File: src/rtl/muldiv_unit.sv
// Iterative RV32M multiply/divide unit for the EX stage.
// Radix-2 shift-add / restoring divide, fixed 33-cycle latency.
module muldiv_unit #(
    parameter int XLEN  = 32,
    parameter int CNT_W = 6
) (
    input  logic            CLK,
    input  logic            RESET,
    input  logic            START,
    input  logic            KILL,
    input  logic [4:0]      ALUOP,
    input  logic [XLEN-1:0] DATA1,
    input  logic [XLEN-1:0] DATA2,
    output logic [XLEN-1:0] RESULT,
    output logic            BUSY,
    output logic            DONE
);

    localparam logic [4:0] OP_MUL    = 5'b01001;
    localparam logic [4:0] OP_MULH   = 5'b01010;
    localparam logic [4:0] OP_MULHU  = 5'b01011;
    localparam logic [4:0] OP_MULHSU = 5'b01100;
    localparam logic [4:0] OP_DIV    = 5'b01101;
    localparam logic [4:0] OP_DIVU   = 5'b01110;
    localparam logic [4:0] OP_REM    = 5'b01111;
    localparam logic [4:0] OP_REMU   = 5'b10000;

    localparam logic [XLEN-1:0]  SMIN = {1'b1, {(XLEN-1){1'b0}}};
    localparam logic [CNT_W-1:0] LAST = CNT_W'(XLEN-1);

    typedef enum logic [1:0] {
        IDLE,
        CALC,
        FIX
    } state_t;

    state_t            state;
    logic [4:0]        op;
    logic [2*XLEN-1:0] acc;
    logic [XLEN-1:0]   opb;
    logic [XLEN-1:0]   d1;
    logic              neg;
    logic              dz;
    logic              ovf;
    logic [CNT_W-1:0]  cnt;

    logic              in_valid;
    logic              in_mul;
    logic              a_neg;
    logic              b_neg;
    logic              in_neg;
    logic [XLEN-1:0]   a_mag;
    logic [XLEN-1:0]   b_mag;

    always_comb begin
        in_valid = (ALUOP >= OP_MUL) && (ALUOP <= OP_REMU);
        in_mul   = (ALUOP <= OP_MULHSU);
        a_neg    = DATA1[XLEN-1] &&
                   (ALUOP inside {OP_MUL, OP_MULH, OP_MULHSU,
                                  OP_DIV, OP_REM});
        b_neg    = DATA2[XLEN-1] &&
                   (ALUOP inside {OP_MUL, OP_MULH, OP_DIV, OP_REM});
        a_mag    = a_neg ? -DATA1 : DATA1;
        b_mag    = b_neg ? -DATA2 : DATA2;
        // Remainder follows the dividend; everything else uses xor.
        in_neg   = (ALUOP == OP_REM) ? a_neg : (a_neg ^ b_neg);
    end

    logic              is_mul;
    logic [XLEN:0]     sum;
    logic [2*XLEN-1:0] sh;
    logic              fits;
    logic [2*XLEN-1:0] step;

    assign is_mul = (op <= OP_MULHSU);

    // acc = {hi, lo}: product accumulator, or {remainder, quotient}.
    always_comb begin
        sum  = {1'b0, acc[2*XLEN-1:XLEN]} +
               (acc[0] ? {1'b0, opb} : '0);
        sh   = {acc[2*XLEN-2:0], 1'b0};
        fits = acc[2*XLEN-1] | (sh[2*XLEN-1:XLEN] >= opb);
        if (is_mul) begin
            step = {sum, acc[XLEN-1:1]};
        end else if (fits) begin
            step = {sh[2*XLEN-1:XLEN] - opb, sh[XLEN-1:1], 1'b1};
        end else begin
            step = sh;
        end
    end

    logic [2*XLEN-1:0] prod;
    logic [XLEN-1:0]   quo;
    logic [XLEN-1:0]   rem;
    logic [XLEN-1:0]   res;

    always_comb begin
        prod = neg ? -acc : acc;
        quo  = neg ? -acc[XLEN-1:0] : acc[XLEN-1:0];
        rem  = neg ? -acc[2*XLEN-1:XLEN] : acc[2*XLEN-1:XLEN];
        unique case (1'b1)
            op == OP_MUL: begin
                res = prod[XLEN-1:0];
            end
            op inside {OP_MULH, OP_MULHU, OP_MULHSU}: begin
                res = prod[2*XLEN-1:XLEN];
            end
            op inside {OP_DIV, OP_DIVU}: begin
                res = dz ? '1 : (ovf ? SMIN : quo);
            end
            op inside {OP_REM, OP_REMU}: begin
                res = dz ? d1 : (ovf ? '0 : rem);
            end
            default: begin
                res = '0;
            end
        endcase
    end

    always_ff @(posedge CLK or negedge RESET) begin
        if (!RESET) begin
            state  <= IDLE;
            op     <= '0;
            acc    <= '0;
            opb    <= '0;
            d1     <= '0;
            neg    <= 1'b0;
            dz     <= 1'b0;
            ovf    <= 1'b0;
            cnt    <= '0;
            RESULT <= '0;
            BUSY   <= 1'b0;
            DONE   <= 1'b0;
        end else begin
            DONE <= 1'b0;
            unique case (state)
                IDLE: begin
                    if (START && !KILL && in_valid) begin
                        op    <= ALUOP;
                        d1    <= DATA1;
                        neg   <= in_neg;
                        dz    <= (DATA2 == '0);
                        ovf   <= (ALUOP inside {OP_DIV, OP_REM}) &&
                                 (DATA1 == SMIN) && (DATA2 == '1);
                        acc   <= {{XLEN{1'b0}}, in_mul ? b_mag : a_mag};
                        opb   <= in_mul ? a_mag : b_mag;
                        cnt   <= '0;
                        BUSY  <= 1'b1;
                        state <= CALC;
                    end
                end
                CALC: begin
                    if (KILL) begin
                        BUSY  <= 1'b0;
                        state <= IDLE;
                    end else begin
                        acc <= step;
                        cnt <= cnt + CNT_W'(1);
                        if (cnt == LAST) begin
                            state <= FIX;
                        end
                    end
                end
                FIX: begin
                    BUSY  <= 1'b0;
                    state <= IDLE;
                    if (!KILL) begin
                        RESULT <= res;
                        DONE   <= 1'b1;
                    end
                end
                default: begin
                    BUSY  <= 1'b0;
                    state <= IDLE;
                end
            endcase
        end
    end

endmodule
File: config.mk
export PLATFORM = asap7
export DESIGN_NAME = muldiv_unit
export DESIGN_NICKNAME = d
export VERILOG_FILES = /design/src/rtl/muldiv_unit.sv
export SDC_FILE = /design/constraint.sdc
export NUM_CORES = 1
export LEC_CHECK = 0
export BUFFER_PORTS_ARGS = -buffer_cell BUFx2_ASAP7_75t_R
export CAP_MARGIN = 20
export CORE_MARGIN = 1
export CORE_UTILIZATION = 38
export CORNER = TC
export DETAILED_ROUTE_END_ITERATION = 8
export SLEW_MARGIN = 10
export SYNTH_ARGS = -nofsm -noshare
export SYNTH_HDL_FRONTEND = slang
export SYNTH_SLANG_ARGS = --single-unit
File: constraint.sdc
# times in ps, capacitances in fF
create_clock -name CLK -period 450 [get_ports CLK]
set_input_delay 45 -clock CLK [delete_from_list [all_inputs] [get_ports CLK]]
set_output_delay 45 -clock CLK [all_outputs]
set_load 0.5 [all_outputs]
# After elaboration in Yosys (flattened, before gate mapping)
# Cells that the tools add are included.
word_totals:
  output_inout_bits: 34
  elab_cells: 103
  reg_bits: 178
  input_bits: 73
classes:
  reduce_logical: 22
  muxes: 31
  n_bitwise: 3
  n_addsub: 8
  n_lt_le_gt_ge: 5
  n_eq_ne: 22
op_table:
  columns: ["op", "n"]
  rows:
  - ["2-to-1 mux 32 bit", 11]
  - ["2-to-1 mux 64 bit", 5]
  - ["negator 32 bit", 4]
  - ["case mux 32 bit (4 select lines)", 1]
  - ["case mux 64 bit (2 select lines)", 1]
  - ["equality test 32 bit, second input constant", 2]
  - ["negator 64 bit", 1]
  - ["equality test 5 x 4 -> 1 bit, second input constant", 12]
  - ["adder 32 x 32 -> 33 bit", 1]
  - [">= comparator 32 bit", 1]
  - ["logical NOT 32 bit", 1]
  - ["subtractor 32 bit", 1]
  - ["2-to-1 mux 6 bit", 2]
  - ["case mux 6 bit (2 select lines)", 1]
  - ["less-or-equal comparator 5 x 4 -> 1 bit, second input constant", 2]
  - ["AND reduction 2 bit", 4]
  - ["nonzero test 2 bit", 4]
  - ["logical AND 1 bit", 7]
  - ["adder 6 x 1 -> 6 bit, second input constant", 1]
  - ["equality test 6 x 5 -> 1 bit, second input constant", 1]
  - ["2-to-1 mux 2 bit", 3]
  - ["inequality test 2 bit, second input constant", 3]
  - ["equality test 5 bit, second input constant", 1]
  - [">= comparator 5 x 4 -> 1 bit, second input constant", 1]
  - ["16 further kinds", 20]

# Longest topological paths before layout
# Gate-level depths: netlist of the first run.
logic_depth:
  word_depth: 7
  ltp_mapped: 13
  depth_no_buf: 12

# Worst setup path before layout of the first run
# OpenSTA, ideal clock, no wires.
synth_path:
  kind: "input -> register"
  start: "in DATA2[4]"
  end: "reg acc[30]"
  required_ps: 431.0
  path_slack_ps: -15.4
  stages: 10
  path_buffers: 0
  setup_time_ps: 19.0
  arrival_time_ps: 446.4
  cell_sequence: "OR5x1 OR4x1 OR5x1 OR4x1 OR4x1 OR3x1 OA21x2 XOR2x2 AND4x1 AO21x1"
synth_between:
  elab_chain_len: 5
synth_rtl:
  columns: ["element", "line", "rtl"]
  rows:
  - ["from (decl)", "13", "input logic [XLEN-1:0] DATA2,"]
  - ["negator 32 bit", "64", "b_mag = b_neg ? -DATA2 : DATA2;"]
  - ["2-to-1 mux 32 bit", "64", null]
  - ["2-to-1 mux 32 bit", "145", "acc <= {{XLEN{1'b0}}, in_mul ? b_mag : a_mag};"]
  - ["2-to-1 mux 64 bit", "138", "if (START && !KILL && in_valid) begin"]
  - ["case mux 64 bit (2 select lines)", "136", "unique case (state)"]
  - ["to (signal assigned)", "145", null]
  - ["to (signal assigned)", "157", "acc <= step;"]
  - ["to (decl)", "39", "logic [2*XLEN-1:0] acc;"]
# Every way passes these cells. The select of a mux whose other input is x is not followed.
# A chain may end at the register's enable or synchronous reset.

# Worst setup path after layout of the first run
layout_path:
  start: "reg acc[0]"
  end: "reg acc[60]"
layout_between:
  elab_chain_len: 5
layout_rtl:
  columns: ["element", "line", "rtl"]
  rows:
  - ["2-to-1 mux 32 bit", "80", "(acc[0] ? {1'b0, opb} : '0);"]
  - ["adder 32 x 32 -> 33 bit", "79", "sum = {1'b0, acc[2*XLEN-1:XLEN]} +"]
  - ["2-to-1 mux 64 bit", "83", "if (is_mul) begin"]
  - ["2-to-1 mux 64 bit", "153", "if (KILL) begin"]
  - ["case mux 64 bit (2 select lines)", "136", null]
# Every way passes these cells. The select of a mux whose other input is x is not followed.

==> impl_metrics.tcl, run 1 <==
set metrics [dict create \
    vias 24650 \
    port_buffers 106 \
    placementRows 101 \
    drtAntennaViolNets 0 \
    fin_hold_ws_ps 8.127 \
    pre_cts_slack_ps -18.52 \
    num_antenna_cells 0 \
    dpl.hpwl_mm 7.237 \
    fin_crit_ps 455.3 \
    dp_cells 2884 \
    overflow 0 \
    critPathCaptureType "flop" \
    finalPower_w 0.004741 \
    postSynthCellCount 2261 \
    ys_types 42 \
    layout_commonest_cell "XNOR2x2" \
    path_max_fanout 11 \
    path_class "flop to flop" \
    r2r_cells 12 \
    violations "setup timing" \
    max-vdd-ir-drop_v 0.004447 \
    max_freq_mhz 2196 \
    drc_errors 0 \
    cp_top_family "simple AND/OR/NAND/NOR gates" \
    most-common-layout-cells "248 x XNOR2x2, 246 x BUFx3, 232 x AO21x1, 191 x AND2x2" \
    tightest_slew_ps 208.5 \
    r2r-start "acc[0]" \
    status "complete, but fails checks" \
    m3WireLength_mm 4.403 \
    cp_slowest_stage_delay_ps 62 \
    die_y_um 29.41 \
    drt-initial-drc-count 599 \
    drv_slew 0 \
    num-fill-cells 3811 \
    grtUsageTotal_pct 12.41 \
    synth_area_sq_um 285.5 \
    ys_ff_latch 178 \
    syn_area_per_cell_sq_um 0.1263 \
    synth-seq-area-share_pct 23.64 \
    drt-total-wl_mm 9.091 \
    worstSkewPairLatency_ps 88 \
    cp-endpoint "acc[60]" \
    startpoint_type "flop" \
    cts_tree "built" \
    finalClockSkew_ps 12.32 \
    clk_pin_slew_ps 20 \
    viasPerCell 8.200 \
    syn_to_final_growth_pct 18.24 \
    power_per_cell_area_nw_per_um2 14040 \
    p_leak_nw 283.9 \
    rrSetupSlack_ps -5 \
    core_sq_um 746.6 \
    setup_violations 5 \
    grt_pass1_vias 21200 \
    cpMaxStageDelayCell "DFFASRHQNx1" \
    drv_cap 0 \
    async_flop_share_pct 100.0 \
    initial_core_util_pct 38.24 \
    gp_congestion 0.6148 \
    die_w_um 29.41 \
    first_pass_iters 5 \
    path_depth 12 \
    cts_buffers 17 \
    r2r-end "acc[60]" \
    path_cells "BUFx3, BUFx12f, BUFx12f, OR5x1, AND3x2, OR4x1, OR3x1, OA21x2, OA31x2, OA21x2, XNOR2x2, AO222x2" \
    nets 2814 \
    cts_htree_levels 4 \
    ys.flop_type "DFFASRHQNx1" \
    io_pins 107 \
    min_path_type "primary input to flop" \
    routed-wl-m4_mm 1.061 \
    drive_gt1_share_pct 48.86 \
    fin_cells 3006 \
    cp-startpoint "acc[0]" \
    grt_pass1_wl_mm 13.04 \
    clkSinkCount 178 \
    wl_per_cell_um 3.024 \
    root_buffer "BUFx8" \
    grt_max_degree 43 \
    arrival_ps 531 \
    wl_m2_mm 3.397 \
    setup_slack_ps -5.315 \
    crit_buf_inv 3 \
    rsz0062_at_grt "true" \
    synth_warnings 1 \
    hold_viol_final 0 \
    required_ps 526 \
    die_area_sq_um 864.9 \
    cts_buffer_depth 2 \
    slew_headroom_pct 34.83 \
    finalCritPeriodShare_pct 101.2 \
]
==> timing repair <==
action,CTS,global route
pin swaps,18,13
gates resized for setup,32,17
hold endpoints to repair,83,0
gates cloned,4,0
setup buffers,19,3
hold buffers,64,0
endpoints found under the setup margin,35,34
==> metal layers <==
metal	vias up	part of all wire [%]	track usage, %
M1	8761	-	-
M2	13930	37	29.51
M3	1814	48	24.93
M4	139	12	3.507
M5	2	2.5	2.668
M6	0	0.033	0
M7	-	0	0
==> flip-flops by register name, summed over array words and instances (netlist names) <==
signal and count:
neg 1, op 5, ovf 1, acc 64, dz 1, DONE 1, opb 32, RESULT 32
cnt 6, state 2, BUSY 1, d1 32
==> per-stage QoR <==
stage               TNS, ps  area (sq um)  util (%)
floorplan           -0.7018         293.4         -
global placement     -48.76         320.3     42.90
detailed placement   -70.28         320.3     42.90
CTS                  -45.64         336.4     45.06
global route         -64.53         337.6     45.21
finish               -19.77         337.6     45.21
==> synth_stat cells, types with 2 or more instances <==
library cell	n	area (sq um)
XNOR2x2	248	39.77
AO21x1	239	20.91
AND2x2	193	16.88
DFFASRHQNx1	178	67.48
BUFx2	172	12.54
INVx1	152	6.648
OA21x2	131	13.37
NAND2x1	121	10.59
NOR2x1	109	9.535
AND3x1	75	6.561
OA211x2	73	8.515
OR3x1	70	6.124
AO221x1	58	8.456
AND4x1	55	5.613
XOR2x2	51	8.179
OR2x2	47	4.112
OAI22x1	39	5.686
MAJx2	36	4.724
AOI21x1	28	3.266
AO32x1	23	2.683
OAI21x1	22	2.566
OR4x1	20	2.041
AO222x2	18	3.149
AO22x1	17	2.231
AND5x1	12	1.400
OA31x2	12	2.624
AOI22x1	10	1.458
OR5x1	9	1.050
OA222x2	7	1.225
OA22x2	7	1.021
NOR3x1	6	0.9623
AOI211x1	5	0.8748
AOI221x1	4	0.8165
AO31x2	3	0.6998
AO211x2	2	0.4666
BUFx3	2	0.1750
NAND3x1	2	0.3208
==> final cells by class <==
| class | count | area [sq um] | area share (%) |
|---|---|---|---|
| Multi-Input combinational cell | 1756 | 199.8 | 59.19 |
| Inverter | 152 | 6.663 | 1.974 |
| Clock inverter | 12 | 2.391 | 0.7084 |
| Tap cell | 253 | 7.377 | 2.186 |
| Sequential cell | 178 | 67.48 | 19.99 |
| Tie cell | 178 | 7.786 | 2.306 |
| Clock buffer | 20 | 5.730 | 1.697 |
| Timing Repair Buffer | 457 | 40.34 | 11.95 |
==> where the power goes <==
group	switching [W]	internal [W]	total, W	leakage (nW)
Clock	0.000231	0.000287	0.000518	10.7
Combinational	0.00161	0.00192	0.00353	243
Sequential	0.000128	0.000562	0.000690	30.5
==> worst reg2reg max path: cells and delay by family, from the launching register on <==
kind / cells / stage delay [ps]
and+or+nand+nor: 4 / 155
AOI/OAI and AO/OA: 4 / 125
buffers and inverters: 3 / 79
DFF: 1 / 62
xor gates and xnor gates: 1 / 27
==> logic make-up after synthesis <==
kind of cell               after synthesis  synth area share [%]
and+or+nand+nor                        719                 22.83
other                                    1               0.01532
DFF                                    178                 23.64
buffers and inverters                  326                 6.782
AOI/OAI and AO/OA                      700                 28.15
xor gates and xnor gates               300                 16.86
adders and majority gates               37                 1.726
==> worst min path at each step <==
stage          startpoint          to  slack, ps  cells after the start
6_report         ALUOP[2]       op[2]          8                      3
2_1_floorplan       RESET        BUSY         24                      0
3_3_place_gp   RESULT[31]  RESULT[31]         59                      1
5_1_grt          ALUOP[1]       op[1]          5                      3
4_1_cts          ALUOP[1]       op[1]        0.8                      3
3_5_place_dp   RESULT[31]  RESULT[31]         59                      1
(Power assumes the default switching activity.)
==> inputs of run 2 (changes only) <==
Clock period 450 ps to 420 ps, I/O delays scaled along.
==> run 2 against run 1 <==
The flow still finishes with violations (setup timing); power rose by 13%; worst hold slack got worse by 4.8 ps; sequential power rose by 6.5%; sequential share of layout area fell by 0.74 points; largest power group unchanged.
==> impl_metrics.tcl, run 2 (synthesis gave the netlist of run 1 again) <==
set metrics [dict create \
    num_antenna_cells 0 \
    root_buffer "BUFx8" \
    min_path_type "primary input to flop" \
    cts_buffers 17 \
    port_buffers 106 \
    r2r-start "acc[0]" \
    placementRows 101 \
    cp_slowest_stage_delay_ps 65 \
    rrSetupSlack_ps -31 \
    r2r-end "acc[60]" \
    fin_crit_ps 450.9 \
    routed-wl-m4_um 967 \
    max_freq_mhz 2218 \
    rsz0062_at_grt "true" \
    first_pass_iters 5 \
    finalCritPeriodShare_pct 107.4 \
    setup_violations 54 \
    drt-total-wl_mm 8.877 \
    dpl.hpwl_mm 7.106 \
    clk_pin_slew_ps 15 \
    layout_commonest_cell "BUFx3" \
    wl_m2_mm 3.367 \
    grt_pass1_wl_mm 12.85 \
    gp_congestion 0.6396 \
    status "complete, but fails checks" \
    syn_to_final_growth_pct 22.78 \
    p_leak_nw 306.8 \
    num-fill-cells 3894 \
    most-common-layout-cells "357 x BUFx3, 248 x XNOR2x2, 219 x AO21x1, 178 x DFFASRHQNx1, 178 x TIEHIx1" \
    cts_buffer_depth 2 \
    drc_errors 0 \
    required_ps 495 \
    cp_top_family "simple AND/OR/NAND/NOR gates" \
    fin_tns_setup_ps -887.1 \
    largest_register_ffs 64 \
    worstHoldStart "DATA1[19]" \
    hold_viol_final 0 \
    worstSkewPairLatency_ps 87 \
    tightest_slew_ps 233.9 \
    cts_tree "built" \
    drtAntennaViolNets 0 \
    drv_slew 0 \
    slew_headroom_pct 26.90 \
    vias 24950 \
    die_area_sq_um 864.9 \
    cpMostUsedCell "OA21x2" \
    wl_per_cell_um 2.840 \
    drv_cap 0 \
    largest-register "acc" \
    startpoint_type "flop" \
    path_class "flop to flop" \
    whs_path_depth 3 \
    grt_max_degree 52 \
    r2r_cells 12 \
    nets 2934 \
    fin_area_sq_um 350.5 \
    routed.top_layer "M7" \
    finalClockSkew_ps 9.592 \
    power_per_cell_area_nw_per_um2 15330 \
    grt_pass1_vias 21730 \
    cpMaxStageDelayCell "DFFASRHQNx1" \
    setup_slack_ps -30.94 \
    max-vdd-ir-drop_v 0.005063 \
    overflow 0 \
    critPathCaptureType "flop" \
    min_to "d1[19]" \
    grtUsageTotal_pct 12.09 \
    initial_core_util_pct 38.24 \
    io_pins 107 \
    drt-initial-drc-count 723 \
    die_y_um 29.41 \
    core_sq_um 746.6 \
    clkSinkCount 178 \
    m3WireLength_mm 4.349 \
    die_w_um 29.41 \
    path_max_fanout 13 \
    placed_cell_area_sq_um 333.0 \
    arrival_ps 526 \
    crit_buf_inv 3 \
    violations "setup timing" \
    path_cells "BUFx10, BUFx6f, BUFx12f, OR5x1, AND3x1, OR4x1, OR3x1, OA21x2, OA31x2, OA21x2, XNOR2x2, AO222x2" \
    drive_gt1_share_pct 51.58 \
    cts_htree_levels 4 \
    viasPerCell 7.981 \
]
==> run 2: changes by cell type in the layout (fill, tap and decap cells not counted), sizes merged <==
cell	change
BUF	+118
CKINVDC	-1
INV	+3
==> run 2: through the flow <==
stage | hold slack (ps) | instances | util (%) | total power, W | worst slack, ps
2_1_floorplan | 20.84 | 2438 | - | 0.003676 | -22.18
6_report | 3.340 | 3126 | 46.95 | 0.005375 | -30.94
3_3_place_gp | 55.55 | 3010 | 44.60 | 0.004611 | -35.90
4_1_cts | 0.1283 | 3107 | 46.52 | 0.005252 | -27.27
3_5_place_dp | 55.49 | 3010 | 44.60 | 0.004621 | -38.41
5_1_grt | 0.8250 | 3126 | 46.95 | 0.005522 | -38.68
==> run 2: worst max-delay path by stage <==
stage | start | endpoint | slack, ps | depth (start not counted)
6_report | acc[0] | acc[60] | -31 | 12
2_1_floorplan | DATA2[1] | acc[30] | -22 | 10
3_5_place_dp | DATA2[1] | acc[31] | -38 | 11
5_1_grt | acc[0] | acc[57] | -39 | 13
4_1_cts | acc[0] | RESULT[14] | -27 | 12
3_3_place_gp | DATA2[1] | acc[31] | -36 | 11
==> run 2: metal layers <==
metal / vias up / global-route usage (%)
M1: 9001 / -
M2: 14050 / 28.92
M3: 1759 / 24.70
M4: 140 / 3.093
M5: 2 / 1.973
M6: 2 / 0
M7: - / 0.2323
==> run 2: tightest hold or removal path: stages <==
cell and delay [ps]:
BUFx2 15, BUFx2 21, AO21x1 23
==> run 2: where the power goes <==
part           internal [W]  switching [W]  total [W]  leakage [nW]
sequential         0.000602       0.000132   0.000735          30.5
clock              0.000302       0.000258   0.000560          10.9
combinational       0.00228        0.00180    0.00408           265
==> run 2: what timing repair did <==
| action | in CTS | in global routing |
|---|---|---|
| endpoints found under the hold margin | 82 | 0 |
| pin swaps | 12 | 38 |
| resized for setup | 47 | 31 |
| setup buffers | 8 | 19 |
| setup endpoints to repair | 58 | 63 |
| gates cloned | 3 | 2 |
| hold buffers | 54 | 0 |
==> run 2: area by class of cell <==
cell class	instances	area (sq um)	area share (%)
timing repair buffer	577	51.66	14.74
tap	253	7.377	2.105
tie	178	7.786	2.221
multi-input combinational	1756	201.6	57.51
sequential	178	67.48	19.25
clock buffer	18	5.482	1.564
clock inverter	14	2.479	0.7072
inverter	152	6.678	1.905
